**config.mk**
```make
export PLATFORM = asap7
export DESIGN_NAME = instr_encoder_flat
export DESIGN_NICKNAME = d
export VERILOG_FILES = /design/src/rtl/instr_encoder_if.sv /design/src/rtl/instr_encoder.sv /design/src/flat_wrapper.sv
export SDC_FILE = /design/constraint.sdc
export NUM_CORES = 1
export LEC_CHECK = 0
export ABC_AREA = 1
export BUFFER_PORTS_ARGS = -buffer_cell BUFx3_ASAP7_75t_R
export CORE_AREA = 0.8 0.8 15.9 16.1
export CORNER = WC
export DETAILED_ROUTE_END_ITERATION = 16
export DIE_AREA = 0 0 16.7 16.9
export PLACE_DENSITY = 0.69
export SETUP_SLACK_MARGIN = 40.0
export SLEW_MARGIN = 25
export SYNTH_ARGS = -nofsm -noshare
export SYNTH_HDL_FRONTEND = slang
export SYNTH_SLANG_ARGS = --single-unit
export TNS_END_PERCENT = 50
```
**constraint.sdc**
```tcl
# times in ps, capacitances in fF
create_clock -name clk -period 630 [get_ports clk]
set_input_delay 31.5 -clock clk [delete_from_list [all_inputs] [get_ports clk]]
set_output_delay 31.5 -clock clk [all_outputs]
set_load 0.5 [all_outputs]
```
**src/rtl/instr_encoder_if.sv**
```systemverilog
// Field-in / word-out bus of the instruction encoder, plus its reject status.
// The master drives fields and takes encoded words; the slave is the encoder.
interface instr_encoder_if #(
    parameter int unsigned ADDR_W = 32,
    parameter int unsigned ERR_W  = 8
);
    logic              InValid;
    logic              InReady;
    logic [3:0]        ClassI;
    logic [2:0]        Fun3I;
    logic [6:0]        Fun7I;
    logic [4:0]        RdI;
    logic [4:0]        Rs1I;
    logic [4:0]        Rs2I;
    logic [31:0]       ImmI;
    logic              AddrLoad;
    logic [ADDR_W-1:0] AddrBase;
    logic              OutValid;
    logic              OutReady;
    logic [31:0]       InstrO;
    logic [ADDR_W-1:0] AddrO;
    logic              ErrValid;
    logic [1:0]        ErrCode;
    logic [ERR_W-1:0]  ErrCount;

    modport master (
        output InValid, ClassI, Fun3I, Fun7I, RdI, Rs1I, Rs2I, ImmI, AddrLoad, AddrBase,
        output OutReady,
        input  InReady, OutValid, InstrO, AddrO, ErrValid, ErrCode, ErrCount
    );

    modport slave (
        input  InValid, ClassI, Fun3I, Fun7I, RdI, Rs1I, Rs2I, ImmI, AddrLoad, AddrBase,
        input  OutReady,
        output InReady, OutValid, InstrO, AddrO, ErrValid, ErrCode, ErrCount
    );
endinterface

```
**src/rtl/instr_encoder.sv**
```systemverilog
// Packs instruction fields into RV32I+F words, stamps each with a word-aligned address
// and rejects illegal classes or unencodable immediates, counting the rejects.
module instr_encoder #(
    parameter int unsigned       ADDR_W     = 32,
    parameter logic [ADDR_W-1:0] RESET_ADDR = '0,
    parameter int unsigned       ERR_W      = 8
) (
    input logic              clk,
    input logic              reset,
    instr_encoder_if.slave   bus
);

    localparam logic [3:0] ClsLw    = 4'd0;
    localparam logic [3:0] ClsSw    = 4'd1;
    localparam logic [3:0] ClsR     = 4'd2;
    localparam logic [3:0] ClsB     = 4'd3;
    localparam logic [3:0] ClsIAlu  = 4'd4;
    localparam logic [3:0] ClsJal   = 4'd5;
    localparam logic [3:0] ClsAuipc = 4'd6;
    localparam logic [3:0] ClsLui   = 4'd7;
    localparam logic [3:0] ClsJalr  = 4'd8;
    localparam logic [3:0] ClsFlw   = 4'd9;
    localparam logic [3:0] ClsFsw   = 4'd10;
    localparam logic [3:0] ClsFp    = 4'd11;

    typedef enum logic [2:0] {FmtR, FmtI, FmtShift, FmtS, FmtB, FmtU, FmtJ} format_e;

    logic              outValidQ;
    logic [31:0]       instrQ;
    logic [ADDR_W-1:0] addrQ;
    logic [ADDR_W-1:0] nextAddrQ;
    logic              errValidQ;
    logic [1:0]        errCodeQ;
    logic [ERR_W-1:0]  errCountQ;

    format_e           fmt;
    logic [6:0]        opcode;
    logic [2:0]        fun3;
    logic              classOk;
    logic              immOk;
    logic [31:0]       word;
    logic [1:0]        rejectCode;
    logic              accept;
    logic              legal;
    logic [ADDR_W-1:0] baseAligned;
    logic [ADDR_W-1:0] emitAddr;

    logic [31:0] imm;
    logic        fits12;
    logic        fits13;
    logic        fits21;
    logic        isShift;

    assign imm     = bus.ImmI;
    // A signed N-bit value has all bits from N-1 upward equal.
    assign fits12  = (imm[31:11] == '0) || (imm[31:11] == '1);
    assign fits13  = ((imm[31:12] == '0) || (imm[31:12] == '1)) && !imm[0];
    assign fits21  = ((imm[31:20] == '0) || (imm[31:20] == '1)) && !imm[0];
    assign isShift = (bus.ClassI == ClsIAlu) && (bus.Fun3I[1:0] == 2'b01);

    always_comb begin
        fmt     = FmtR;
        opcode  = 7'b0000000;
        fun3    = bus.Fun3I;
        classOk = 1'b1;
        immOk   = 1'b1;
        unique case (bus.ClassI)
            ClsLw:    begin fmt = FmtI; opcode = 7'b0000011; fun3 = 3'b010; immOk = fits12; end
            ClsSw:    begin fmt = FmtS; opcode = 7'b0100011; fun3 = 3'b010; immOk = fits12; end
            ClsR:     begin fmt = FmtR; opcode = 7'b0110011; end
            ClsB:     begin fmt = FmtB; opcode = 7'b1100011; immOk = fits13; end
            ClsIAlu: begin
                opcode = 7'b0010011;
                if (isShift) begin
                    fmt   = FmtShift;
                    immOk = (imm[31:5] == '0);
                end else begin
                    fmt   = FmtI;
                    immOk = fits12;
                end
            end
            ClsJal:   begin fmt = FmtJ; opcode = 7'b1101111; immOk = fits21; end
            ClsAuipc: begin fmt = FmtU; opcode = 7'b0010111; immOk = (imm[11:0] == '0); end
            ClsLui:   begin fmt = FmtU; opcode = 7'b0110111; immOk = (imm[11:0] == '0); end
            ClsJalr:  begin fmt = FmtI; opcode = 7'b1100111; fun3 = 3'b000; immOk = fits12; end
            ClsFlw:   begin fmt = FmtI; opcode = 7'b0000111; fun3 = 3'b010; immOk = fits12; end
            ClsFsw:   begin fmt = FmtS; opcode = 7'b0100111; fun3 = 3'b010; immOk = fits12; end
            ClsFp:    begin fmt = FmtR; opcode = 7'b1010011; end
            default:  classOk = 1'b0;
        endcase
    end

    always_comb begin
        word = '0;
        unique case (fmt)
            FmtR:     word = {bus.Fun7I, bus.Rs2I, bus.Rs1I, fun3, bus.RdI, opcode};
            FmtI:     word = {imm[11:0], bus.Rs1I, fun3, bus.RdI, opcode};
            FmtShift: word = {bus.Fun7I, imm[4:0], bus.Rs1I, fun3, bus.RdI, opcode};
            FmtS:     word = {imm[11:5], bus.Rs2I, bus.Rs1I, fun3, imm[4:0], opcode};
            FmtB:     word = {imm[12], imm[10:5], bus.Rs2I, bus.Rs1I, fun3, imm[4:1], imm[11],
                              opcode};
            FmtU:     word = {imm[31:12], bus.RdI, opcode};
            FmtJ:     word = {imm[20], imm[10:1], imm[11], imm[19:12], bus.RdI, opcode};
            default:  word = '0;
        endcase
    end

    assign rejectCode  = !classOk ? 2'b01 : (!immOk ? 2'b10 : 2'b00);
    assign legal       = classOk && immOk;
    assign accept      = bus.InValid && bus.InReady;
    assign baseAligned = {bus.AddrBase[ADDR_W-1:2], 2'b00};
    assign emitAddr    = bus.AddrLoad ? baseAligned : nextAddrQ;

    always_ff @(posedge clk) begin
        if (reset) begin
            outValidQ <= 1'b0;
            instrQ    <= '0;
            addrQ     <= RESET_ADDR;
            nextAddrQ <= RESET_ADDR;
            errValidQ <= 1'b0;
            errCodeQ  <= 2'b00;
            errCountQ <= '0;
        end else begin
            if (accept && legal) begin
                outValidQ <= 1'b1;
                instrQ    <= word;
                addrQ     <= emitAddr;
                nextAddrQ <= emitAddr + ADDR_W'(4);
            end else begin
                if (bus.OutReady) begin
                    outValidQ <= 1'b0;
                end
                if (bus.AddrLoad) begin
                    nextAddrQ <= baseAligned;
                end
            end
            errValidQ <= accept && !legal;
            if (accept && !legal) begin
                errCodeQ <= rejectCode;
                if (!(&errCountQ)) begin
                    errCountQ <= errCountQ + ERR_W'(1);
                end
            end
        end
    end

    assign bus.InReady  = !outValidQ || bus.OutReady;
    assign bus.OutValid = outValidQ;
    assign bus.InstrO   = instrQ;
    assign bus.AddrO    = addrQ;
    assign bus.ErrValid = errValidQ;
    assign bus.ErrCode  = errCodeQ;
    assign bus.ErrCount = errCountQ;

endmodule

```
**src/flat_wrapper.sv**
```systemverilog
// flat-port wrapper written by rule: the top's interface ports become plain ports
module instr_encoder_flat 
#(
    parameter int unsigned       ADDR_W     = 32,
    parameter logic [ADDR_W-1:0] RESET_ADDR = '0,
    parameter int unsigned       ERR_W      = 8
)
  (clk, reset, bus_InValid, bus_ClassI, bus_Fun3I, bus_Fun7I, bus_RdI, bus_Rs1I, bus_Rs2I, bus_ImmI, bus_AddrLoad, bus_AddrBase, bus_OutReady, bus_InReady, bus_OutValid, bus_InstrO, bus_AddrO, bus_ErrValid, bus_ErrCode, bus_ErrCount);
  instr_encoder_if #(.ADDR_W(ADDR_W), .ERR_W(ERR_W)) bus_i ();
  input logic clk;
  input logic reset;
  input wire logic [$bits(bus_i.InValid)-1:0] bus_InValid;
  input wire logic [$bits(bus_i.ClassI)-1:0] bus_ClassI;
  input wire logic [$bits(bus_i.Fun3I)-1:0] bus_Fun3I;
  input wire logic [$bits(bus_i.Fun7I)-1:0] bus_Fun7I;
  input wire logic [$bits(bus_i.RdI)-1:0] bus_RdI;
  input wire logic [$bits(bus_i.Rs1I)-1:0] bus_Rs1I;
  input wire logic [$bits(bus_i.Rs2I)-1:0] bus_Rs2I;
  input wire logic [$bits(bus_i.ImmI)-1:0] bus_ImmI;
  input wire logic [$bits(bus_i.AddrLoad)-1:0] bus_AddrLoad;
  input wire logic [$bits(bus_i.AddrBase)-1:0] bus_AddrBase;
  input wire logic [$bits(bus_i.OutReady)-1:0] bus_OutReady;
  output wire logic [$bits(bus_i.InReady)-1:0] bus_InReady;
  output wire logic [$bits(bus_i.OutValid)-1:0] bus_OutValid;
  output wire logic [$bits(bus_i.InstrO)-1:0] bus_InstrO;
  output wire logic [$bits(bus_i.AddrO)-1:0] bus_AddrO;
  output wire logic [$bits(bus_i.ErrValid)-1:0] bus_ErrValid;
  output wire logic [$bits(bus_i.ErrCode)-1:0] bus_ErrCode;
  output wire logic [$bits(bus_i.ErrCount)-1:0] bus_ErrCount;
  assign bus_i.InValid = bus_InValid;
  assign bus_i.ClassI = bus_ClassI;
  assign bus_i.Fun3I = bus_Fun3I;
  assign bus_i.Fun7I = bus_Fun7I;
  assign bus_i.RdI = bus_RdI;
  assign bus_i.Rs1I = bus_Rs1I;
  assign bus_i.Rs2I = bus_Rs2I;
  assign bus_i.ImmI = bus_ImmI;
  assign bus_i.AddrLoad = bus_AddrLoad;
  assign bus_i.AddrBase = bus_AddrBase;
  assign bus_i.OutReady = bus_OutReady;
  assign bus_InReady = bus_i.InReady;
  assign bus_OutValid = bus_i.OutValid;
  assign bus_InstrO = bus_i.InstrO;
  assign bus_AddrO = bus_i.AddrO;
  assign bus_ErrValid = bus_i.ErrValid;
  assign bus_ErrCode = bus_i.ErrCode;
  assign bus_ErrCount = bus_i.ErrCount;
  instr_encoder #(.ADDR_W(ADDR_W), .RESET_ADDR(RESET_ADDR), .ERR_W(ERR_W)) u_core (.clk(clk), .reset(reset), .bus(bus_i));
endmodule
```
==> flow_metrics.env, run 1 <==
export IMPL_run_status="completed"
export IMPL_ys_ff_latch=107
export IMPL_report_final_setup_viol=0
export IMPL_timing_rr_start="u_core.bus.ErrCount[0]$_SDFFE_PP0P_"
export IMPL_drt_first_pass_iters=4
export IMPL_placedCellCount=1138
export IMPL_simple_gate_fraction_of_synth_area_pct=29.33
export IMPL_die_width_um=16.70
export IMPL_timing_worst_setup_path_type="reg2reg"
export IMPL_floorplan_die_area_um2=282.2
export IMPL_cap_viol_max_count=0
export IMPL_crit_start="u_core.bus.ErrCount[0]$_SDFFE_PP0P_"
export IMPL_dr_total_vias=7823
export IMPL_netSwitchingPower_w=0.0001136
export IMPL_rsz0062_at_grt="no"
export IMPL_post_synth_top_count_cell="NAND2x1"
export IMPL_antennaDiodeCount=0
export IMPL_count_of_input_and_output_buffers=172
export IMPL_num_io_pins=175
export IMPL_clock_latency_ps=101
export IMPL_power_combinational_fraction_pct=26.6
export IMPL_layout_cells_non_filler=1214
export IMPL_syn_area_um2=101.1
export IMPL_sequentialPowerShare_pct=43.5
export IMPL_clock_power_share_pct=29.9
export IMPL_dpl_cell_area_um2=117.1
export IMPL_finalSetupTns_ps=0
export IMPL_compound_gate_portion_of_the_synthesized_area_pct=28.73
export IMPL_cts_made_buffers=9
export IMPL_final_layout_size_suffix_gt1_share_pct=33.12
export IMPL_clock_sink_count=107
export IMPL_reg2reg_setup_slack_ps=117
export IMPL_worst_endpoint_arrival_ps=595
export IMPL_drc=0
export IMPL_post_route_min_period_ps=512.9
export IMPL_grt_util_all_layers_pct=9.320
export IMPL_cellLeakagePower_nw=1546
export IMPL_routed_wl_m3_um=1014
export IMPL_req_time_crit_path_ps=712
export IMPL_asyncSetResetFlopFracSynth_pct=0
export IMPL_detail_route_vias_per_cell=6.444
export IMPL_syn_mean_instance_area_um2=0.1139
export IMPL_gpl_final_weighted_congestion=0.5756
export IMPL_cts_tree="built"
export IMPL_whs_ps=3.088
export IMPL_timing_reg2reg_worst_path_depth=10
export IMPL_synth_nets=986
export IMPL_synth_lib_cells_used_distinct=27
export IMPL_synth_warning_count=1
export IMPL_cts_root_buf="BUFx4"
export IMPL_floorplan_core_area_um2=227.8
export IMPL_m4_routed_wl_um=171
export IMPL_first_global_vias=7608
export IMPL_timing_rr_end="u_core.bus.ErrCount[4]$_SDFFE_PP0P_"
export IMPL_synth_area_top_cells="DFFHQNx1 31%, NAND2x1 12%, AOI21x1 9.2%, NOR2x1 7.4%, OAI21x1 6.5%"
export IMPL_endpoint="u_core.bus.ErrCount[4]$_SDFFE_PP0P_"
export IMPL_register_area_share_after_synthesis_pct=30.85
export IMPL_synth_top_cell_by_area="DFFHQNx1"
export IMPL_tightest_slew_ps=224.0
export IMPL_syn_to_final_growth_pct=23.39
export IMPL_synth_top_cell_area_share_pct=30.85
export IMPL_finalWirelength_um=2138
export IMPL_drtAntennaViolNets=0
export IMPL_swShare_pct=27.96
export IMPL_hold_violation_count_in_the_final_report=0
export IMPL_synth_top_cells_by_count="135 x NAND2x1, 131 x INVx1, 107 x DFFHQNx1"
export IMPL_grt_pass1_wl_um=3471
export IMPL_grt_start_max_net_pins=48
export IMPL_finalClockSkew_ps=9.328
export IMPL_fillCellCount=1276
export IMPL_critPathMaxFanout=8
export IMPL_floorplan_rows=56
export IMPL_synth_adder_area_share_pct=0
export IMPL_internal_power_w=0.0002911
export IMPL_die_height_um=16.90
export IMPL_pwr_density_cell_nw_per_um2=3256
export IMPL_htree_num_levels=3
export IMPL_max_freq_mhz=1950
export IMPL_ys_flop_type="DFFHQNx1"
export IMPL_sequential_cell_area_um2=31.20
export IMPL_dp_final_hpwl_um=1642
export IMPL_nets=1195
export IMPL_slew_headroom_pct=30.00
export IMPL_clk_pin_slew_ps=51
export IMPL_number_of_buffers_on_the_longest_clock_path=2
export IMPL_hp_class="in2reg"
export IMPL_number_of_drc_violations_after_detailed_routing_iteration_0=150
export IMPL_critical_path_startpoint_type="flop"
export IMPL_initial_core_util_pct=44.39
export IMPL_global_route_total_overflow=0
export IMPL_synth_comb_area_leader="simple AND/OR/NAND/NOR gates"
export IMPL_yosys_area_share_xor_xnor_pct=1.586
export IMPL_endpoint_kind="flop"
export IMPL_post_drt_wl_per_cell_um=1.761
export IMPL_finalCritPeriodShare_pct=81.42
export IMPL_multi_input_area_um2=60.32
export IMPL_irDropWorstVdd_mv=1.247
export IMPL_final_cell_area_um2=124.8
export IMPL_timing_max_transition_violations_final=0
export IMPL_m2_length_um=848
export IMPL_synthesized_instance_count=888
registers in the layout, summed over array words and instances (netlist names):
signal	count
u_core.bus.ErrCode	2
u_core.bus.InstrO	31
u_core.nextAddrQ	32
u_core.bus.ErrValid	1
u_core.bus.AddrO	32
u_core.bus.ErrCount	8
u_core.bus.OutValid	1
stage by stage:
stage,setup WS [ps],utilization [%],power [W]
floorplan,144.4,-,0.0002540
CTS,114.9,54.49,0.0004084
global placement,62.98,51.41,0.0002848
global route,84.52,54.77,0.0004200
finish,117.1,54.77,0.0004063
detailed placement,55.58,51.41,0.0002852
worst max-delay path, stage by stage (launching register included):
cell      delay [ps]
DFFHQNx1         108
NOR2x1            36
AND2x2            41
NAND2x1           25
NOR2x1            29
NAND2x1           31
NOR2x1            28
AND2x2            61
AOI21x1           82
NAND2x1           29
AOI21x1           22
power by group through the flow:
stage          Combinational, W  Clock [W]  Sequential (W)
6_report               0.000108   0.000122        0.000177
5_1_grt                0.000114   0.000128        0.000178
4_1_cts                0.000108   0.000123        0.000177
3_5_place_dp           0.000102          0        0.000184
3_3_place_gp           0.000101          0        0.000184
2_1_floorplan         0.0000709          0        0.000183
metal layers:
metal	global-route usage [%]	share of wire [%]
M3	18.48	47
M5	3.173	4.8
M7	0	0
M2	21.04	40
M6	0	0
M4	2.741	8.0
cell families after synthesis:
| kind of cell | after synthesis |
|---|---|
| AO/OA/AOI/OAI | 266 |
| XOR/XNOR | 10 |
| buffers and inverters | 181 |
| flip-flops | 107 |
| AND/OR/NAND/NOR | 324 |
placed cells by master, fill, tap and decap left out, types with 2 or more instances in the layout:
master    netlist  final
BUFx24          0      3
BUFx5           0      2
AOI211x1        4      4
NOR2x2          2      2
BUFx2          34     64
INVx2           3      2
AND4x1          4      4
OR3x1           7      7
BUFx6f          0      3
AOI21x1        80     80
OR4x1           3      3
OAI21x1        56     56
OR2x2           4      4
INVx1         131    130
AO22x1          2      2
BUFx4           0      9
AO221x1         5      5
AND2x2         25     25
NAND2x1       135    135
NAND3x1         9      9
AO21x1         54     54
NOR2x1         85     85
DFFHQNx1      107    107
OA21x2         59     59
AO32x1          4      4
AOI22x1         2      2
XOR2x2         10     10
AND3x1         44     44
BUFx3          10    175
NOR3x1          6      6
worst min path at each step:
stage | start | to | slack, ps | cells after the start
6_report | bus_AddrBase[18] | u_core.bus.AddrO[18]$_SDFFE_PP0P_ | 3 | 5
5_1_grt | bus_AddrBase[15] | u_core.nextAddrQ[15]$_SDFF_PP0_ | 0.5 | 5
4_1_cts | bus_AddrBase[28] | u_core.nextAddrQ[28]$_SDFF_PP0_ | 0.09 | 5
3_5_place_dp | bus_RdI[0] | u_core.bus.InstrO[7]$_SDFFE_PP0P_ | 70 | 3
3_3_place_gp | bus_RdI[0] | u_core.bus.InstrO[7]$_SDFFE_PP0P_ | 69 | 3
2_1_floorplan | bus_RdI[0] | u_core.bus.InstrO[7]$_SDFFE_PP0P_ | 43 | 2
timing repair:
item / CTS / global route
gates resized for setup: 0 / 0
hold buffers: 56 / 2
setup buffers: 0 / 0
hold endpoints to repair: 37 / 2
area by class of cell:
class	instances	area share [%]
timing repair buffer	245	16.88
clock inverter	1	0.2571
inverter	134	4.791
clock buffer	15	2.103
sequential	107	25.01
multi-input combinational	600	48.34
tap	112	2.617
Power figures use the tool's default switching activity.
==> inputs of run 2 (changes only) <==
Settings changed: ABC_AREA 1 to 0, CORE_AREA 0.8 0.8 15.9 16.1 to 0.8 0.8 15.3 15.5, DIE_AREA 0 0 16.7 16.9 to 0 0 16.1 16.3, PLACE_DENSITY 0.69 to 0.72.
Clock period 630 ps to 420 ps, I/O delays scaled along.
==> run 2 against run 1 <==
Compared with the run above: the run now ends with negative setup slack unresolved; critical path type unchanged; routed wire length grew 7.8%; clock-buffer cell count shrank 1; non-clock buffer count grew 141; clock power grew 6%; flip-flop and latch count is the same; first-iteration DRC count grew 18%; register-to-register slack lost 270 ps; area after synthesis shrank 7.9%; critical path depth shrank 2; final area grew 1.9%; largest cell class unchanged; total power grew 38%.
==> flow_metrics.env, run 2 <==
export IMPL_run_status="complete, but fails checks"
export IMPL_violations="negative setup slack"
export IMPL_die_height_um=16.30
export IMPL_syn_mean_instance_area_um2=0.1195
export IMPL_cts_root_buf="BUFx4"
export IMPL_synth_top_cell_by_area="DFFHQNx1"
export IMPL_timing_max_transition_violations_final=0
export IMPL_num_io_pins=175
export IMPL_synthesized_instance_count=779
export IMPL_finalSetupTns_ps=-2693
export IMPL_final_layout_size_suffix_gt1_share_pct=55.48
export IMPL_synth_top_cell_area_share_pct=33.51
export IMPL_dp_final_hpwl_um=1673
export IMPL_initial_core_util_pct=44.13
export IMPL_m4_routed_wl_um=213
export IMPL_layout_cells_non_filler=1184
export IMPL_final_setup_worst_slack_ps=-148.1
export IMPL_synth_lib_cells_used_distinct=41
export IMPL_final_util_pct=60.24
export IMPL_placedCellCount=1109
export IMPL_syn_to_final_growth_pct=36.50
export IMPL_slew_headroom_pct=40.77
export IMPL_post_drt_wl_per_cell_um=1.947
export IMPL_critPathMaxFanout=2
export IMPL_cap_viol_max_count=0
export IMPL_placement_setup_worst_slack_ps=-163.3
export IMPL_report_final_setup_viol=53
export IMPL_m2_length_um=892
export IMPL_ys_ff_latch=107
export IMPL_tightest_slew_ps=189.5
export IMPL_global_route_total_overflow=0
export IMPL_first_global_vias=7542
export IMPL_ys_flop_type="DFFHQNx1"
export IMPL_cts_made_buffers=9
export IMPL_number_of_drc_violations_after_detailed_routing_iteration_0=177
export IMPL_drt_first_pass_iters=4
export IMPL_htree_num_levels=3
export IMPL_max_freq_mhz=1760
export IMPL_synth_nets=877
export IMPL_drc=0
export IMPL_clock_latency_ps=99
export IMPL_post_route_min_period_ps=568.1
export IMPL_timing_worst_setup_path_type="reg2reg"
export IMPL_detail_route_vias_per_cell=6.806
export IMPL_floorplan_rows=54
export IMPL_clk_pin_slew_ps=47
export IMPL_floorplan_core_area_um2=211.0
export IMPL_cts_tree="built"
export IMPL_worst_endpoint_arrival_ps=648
export IMPL_asyncSetResetFlopFracSynth_pct=0
export IMPL_grt_util_all_layers_pct=10.50
export IMPL_syn_area_um2=93.12
export IMPL_routed_wl_m3_um=1111
export IMPL_synth_warning_count=1
export IMPL_synth_area_top_cells="DFFHQNx1 34%, BUFx2 8.3%, OA211x2 8.1%, NAND2x1 6.2%, AO21x1 5.4%"
export IMPL_endpoint_kind="flop"
export IMPL_most_common_layout_cells="189 x BUFx3, 158 x BUFx2, 107 x DFFHQNx1"
export IMPL_number_of_buffers_on_the_longest_clock_path=2
export IMPL_critical_path_startpoint_type="flop"
export IMPL_grt_start_max_net_pins=37
export IMPL_die_width_um=16.10
export IMPL_req_time_crit_path_ps=499
export IMPL_floorplan_die_area_um2=262.4
export IMPL_synth_top_cells_by_count="107 x DFFHQNx1, 106 x BUFx2, 95 x INVx1"
export IMPL_hp_class="in2reg"
export IMPL_antennaDiodeCount=0
export IMPL_register_area_share_after_synthesis_pct=33.51
export IMPL_layout_commonest_cell="BUFx3"
export IMPL_drtAntennaViolNets=0
export IMPL_hold_violation_count_in_the_final_report=0
export IMPL_pwr_density_cell_nw_per_um2=4422
export IMPL_clock_sink_count=107
export IMPL_irDropWorstVdd_mv=1.605
export IMPL_post_synth_top_count_cell="DFFHQNx1"
export IMPL_finalClockSkew_ps=7.355
export IMPL_count_of_input_and_output_buffers=172
export IMPL_rsz0062_at_grt="yes"
export IMPL_cellLeakagePower_nw=1733
export IMPL_dr_total_vias=8058
export IMPL_gpl_final_weighted_congestion=0.5528
export IMPL_grt_pass1_wl_um=3579
export IMPL_nets=1169
export IMPL_finalCritPeriodShare_pct=135.3
export IMPL_whs_ps=6.742
export IMPL_finalWirelength_um=2305
## run 2: logic make-up (layout without fill, tap and decap cells)
| logic type | count (synthesis) | in the layout | share of synthesized area (%) |
|---|---|---|---|
| buf+inv | 203 | 497 | 13.14 |
| xor+xnor | 10 | 10 | 1.722 |
| flops | 107 | 107 | 33.51 |
| compound gates | 211 | 211 | 25.88 |
| fa+ha+maj | 1 | 1 | 0.1409 |
| simple gates | 247 | 250 | 25.61 |
## run 2: worst paths after layout
path	cells past startpoint	slack, ps	from	to
max	8	-148	u_core.nextAddrQ[6]$_SDFF_PP0_	u_core.nextAddrQ[25]$_SDFF_PP0_
min	3	7	bus_ImmI[14]	u_core.bus.InstrO[14]$_SDFFE_PP0P_
max reg2reg	8	-148	u_core.nextAddrQ[6]$_SDFF_PP0_	u_core.nextAddrQ[25]$_SDFF_PP0_
min reg2reg	1	86	u_core.bus.InstrO[10]$_SDFFE_PP0P_	u_core.bus.InstrO[10]$_SDFFE_PP0P_
## run 2: final cells by class
type,instances,area [um^2]
clock buffers,14,1.502
clock inverters,2,0.2041
fillers,1111,83.89
inverters,95,4.228
multi-input cells,472,52.36
flip-flops and latches,107,31.20
well taps,108,3.149
repair buffers,386,34.47
## run 2: timing repair
item,CTS,global route
gates cloned,11,0
hold buffers,13,11
pin swaps,47,39
setup buffers,13,11
endpoints found under the hold margin,19,6
gates resized for setup,74,18
setup endpoints to repair,105,104
## run 2: critical path, cell delays in order (launching register included)
cell	delay, ps
DFFHQNx1	89
OR3x1	52
AO222x2	69
OR5x1	69
OR4x1	61
OR3x2	55
OR5x1	74
XOR2x2	55
AND2x4	26
## run 2: layer usage
layer,up-vias,part of all wire (%),track usage [%]
M7,-,0,0
M6,0,0,0
M5,0,3.8,3.163
M4,95,9.2,3.185
M3,459,48,21.38
M2,4259,39,23.44
M1,3245,-,-
## run 2: metrics by stage
step | total power, W | cell area [um^2]
CTS | 0.0005589 | 124.7
detailed placement | 0.0004240 | 116.7
finish | 0.0005621 | 127.1
global route | 0.0005782 | 127.1
global placement | 0.0004230 | 116.7
floorplan | 0.0003726 | 95.05
## run 2: where the power goes
group	switching, W	internal [W]	leakage (nW)
logic	0.0000749	0.0000970	1420
clock network	0.0000783	0.0000510	28.3
registers	0.00000449	0.000255	287
total	0.000158	0.000403	1730
==> inputs of run 3 (changes only) <==
Settings changed: ABC_AREA 0 to 1, BUFFER_PORTS_ARGS -buffer_cell BUFx3_ASAP7_75t_R to unset, CORE_AREA 0.8 0.8 15.3 15.5 to 0.8 0.8 15.9 16.1, DIE_AREA 0 0 16.1 16.3 to 0 0 16.7 16.9, DONT_BUFFER_PORTS set to 1, PLACE_DENSITY 0.72 to unset.
==> run 3 against run 2 <==
Compared with the run above: the flow finishes with violations (negative hold slack); sequential power increased by 2%; register-to-register slack better by 150 ps; worst setup slack improved by 150 ps; critical path depth rose by 2; total power is 0.54% lower; final area shrank 1.1%; final cell count up 0.51%; core utilization decreased by 5.1 points.
==> flow_metrics.env, run 3 (synthesized netlist as in run 1, its figures left out) <==
export IMPL_fillCellCount=1330
export IMPL_path_buf_inv=1
export IMPL_count_of_input_and_output_buffers=0
export IMPL_syn_to_final_growth_pct=24.29
export IMPL_multi_input_area_um2=63.50
export IMPL_pwr_density_cell_nw_per_um2=4447
export IMPL_drt_first_pass_iters=4
export IMPL_floorplan_rows=56
export IMPL_grt_pass1_wl_um=3613
export IMPL_floorplan_core_area_um2=227.8
export IMPL_endpoint_kind="flop"
export IMPL_timing_rr_end="u_core.nextAddrQ[27]$_SDFF_PP0_"
export IMPL_clock_latency_ps=102
export IMPL_timing_reg2reg_worst_path_depth=10
export IMPL_most_common_layout_cells="181 x BUFx2, 128 x INVx1, 107 x DFFHQNx1"
export IMPL_cellLeakagePower_nw=1552
export IMPL_cp_num_cells=10
export IMPL_nets=1171
export IMPL_final_util_pct=55.18
export IMPL_final_setup_worst_slack_ps=4.422
export IMPL_max_stage_delay_ps=88
export IMPL_gpl_final_weighted_congestion=0.5739
export IMPL_cts_made_buffers=9
export IMPL_rsz0062_at_grt="yes"
export IMPL_worst_endpoint_arrival_ps=494
export IMPL_report_final_setup_viol=0
export IMPL_clock_power_share_pct=25.6
export IMPL_initial_core_util_pct=44.39
export IMPL_dpl_cell_area_um2=109.2
export IMPL_internal_power_w=0.0003886
export IMPL_drc=0
export IMPL_clock_sink_count=107
export IMPL_cts_tree="built"
export IMPL_timing_max_transition_violations_final=0
export IMPL_final_cell_area_um2=125.7
export IMPL_post_route_min_period_ps=415.6
export IMPL_grt_start_max_net_pins=62
export IMPL_crit_path_cell_trace="OAI21x1, NAND2x1, NOR2x1, NAND2x1, NOR2x2, NAND3x2, BUFx3, OA21x2, OAI21x1, AOI21x1"
export IMPL_power_combinational_fraction_pct=27.0
export IMPL_floorplan_die_area_um2=282.2
export IMPL_final_layout_size_suffix_gt1_share_pct=35.90
export IMPL_dp_final_hpwl_um=1693
export IMPL_run_status="complete, but fails checks"
export IMPL_timing_rr_start="u_core.nextAddrQ[8]$_SDFF_PP0_"
export IMPL_post_drt_wl_per_cell_um=1.985
export IMPL_detail_route_vias_per_cell=6.697
export IMPL_hold_violation_count_in_the_final_report=60
export IMPL_critical_path_startpoint_type="flop"
export IMPL_first_global_vias=7587
export IMPL_slew_headroom_pct=51.85
export IMPL_global_route_total_overflow=0
export IMPL_number_of_drc_violations_after_detailed_routing_iteration_0=101
export IMPL_critPathMaxFanout=4
export IMPL_req_time_crit_path_ps=498
export IMPL_finalCritPeriodShare_pct=98.95
export IMPL_number_of_buffers_on_the_longest_clock_path=2
export IMPL_die_width_um=16.70
export IMPL_drtAntennaViolNets=0
export IMPL_sequential_cell_area_um2=31.20
export IMPL_swShare_pct=30.20
export IMPL_die_height_um=16.90
export IMPL_layout_commonest_cell="BUFx2"
export IMPL_clk_pin_slew_ps=52
export IMPL_tightest_slew_ps=154.1
export IMPL_whs_ps=-81.42
export IMPL_crit_start="u_core.nextAddrQ[8]$_SDFF_PP0_"
export IMPL_max_freq_mhz=2406
export IMPL_cts_root_buf="BUFx4"
export IMPL_violations="negative hold slack"
export IMPL_placement_setup_worst_slack_ps=-19.56
export IMPL_netSwitchingPower_w=0.0001688
export IMPL_htree_num_levels=3
export IMPL_sequentialPowerShare_pct=47.4
export IMPL_crit_path_top_delay_cell="DFFHQNx1"
export IMPL_worst_path_dominant_cell_family="simple AND/OR/NAND/NOR gates"
export IMPL_num_io_pins=175
export IMPL_timing_worst_setup_path_type="reg2reg"
export IMPL_cap_viol_max_count=0
export IMPL_endpoint="u_core.nextAddrQ[27]$_SDFF_PP0_"
export IMPL_irDropWorstVdd_mv=1.602
export IMPL_hp_class="in2reg"
export IMPL_finalClockSkew_ps=9.307
export IMPL_antennaDiodeCount=0
export IMPL_finalWirelength_um=2362
export IMPL_dr_total_vias=7969
export IMPL_grt_util_all_layers_pct=9.840
export IMPL_reg2reg_setup_slack_ps=4
==> run 3: cell count changes in the layout (fill, tap and decap cells not counted), moves of 16 or more <==
cell / delta
AOI21x1: +71
INVx1: +37
OA21x2: +26
OR4x1: -16
OA211x2: -65
OAI21x1: +41
BUFx3: -173
NOR2x1: +59
BUFx2: +23
NAND2x1: +58
OR3x1: -36
==> run 3: worst min path at each step <==
stage,startpoint,endpoint,depth (start not counted)
2_1_floorplan,bus_RdI[0],u_core.bus.InstrO[7]$_SDFFE_PP0P_,2
3_3_place_gp,reset,u_core.bus.ErrCount[2]$_SDFFE_PP0P_,1
3_5_place_dp,reset,u_core.bus.ErrCount[1]$_SDFFE_PP0P_,1
4_1_cts,reset,u_core.bus.ErrCount[1]$_SDFFE_PP0P_,1
5_1_grt,reset,u_core.bus.ErrCount[3]$_SDFFE_PP0P_,1
6_report,reset,u_core.bus.ErrCount[1]$_SDFFE_PP0P_,1
==> run 3: power by group through the flow <==
| stage | registers (W) | clock network [W] | logic [W] |
|---|---|---|---|
| finish | 0.000265 | 0.000143 | 0.000151 |
| global route | 0.000266 | 0.000151 | 0.000159 |
| CTS | 0.000265 | 0.000145 | 0.000140 |
| detailed placement | 0.000275 | 0 | 0.000121 |
| global placement | 0.000275 | 0 | 0.000121 |
| floorplan | 0.000274 | 0 | 0.000114 |
==> run 3: area by class of cell <==
class | instances | area share, %
clock buffers | 12 | 1.195
clock inverters | 4 | 0.4524
inverters | 134 | 4.860
multi-input cells | 600 | 50.52
flip-flops and latches | 107 | 24.82
well taps | 112 | 2.598
repair buffers | 221 | 15.56
==> run 3: stage by stage <==
stage,power (W),TNS (ps),hold slack [ps],cells
after floorplan,0.0003884,-1555,32.98,888
after global placement,0.0003963,-123.7,24.04,1041
after detailed placement,0.0003967,-331.6,23.28,1041
after CTS,0.0005501,0,-96.54,1166
after global routing,0.0005761,-74.36,-92.66,1190
final,0.0005590,0,-81.42,1190
==> run 3: routing by layer <==
layer / up-vias / GRT usage, % / wire (um)
M2: 4240 / 21.35 / 913
M7: - / 0 / 0
M6: 0 / 0 / 0
M5: 0 / 2.956 / 106
M3: 391 / 20.12 / 1144
M1: 3225 / - / -
M4: 113 / 3.447 / 198
==> run 3: repair_timing <==
action,in CTS,in global routing
resized for setup,32,67
pin swaps,32,62
endpoints found under the hold margin,97,68
hold buffers,92,9
gates cloned,1,4
setup buffers,16,11
setup endpoints to repair,87,94
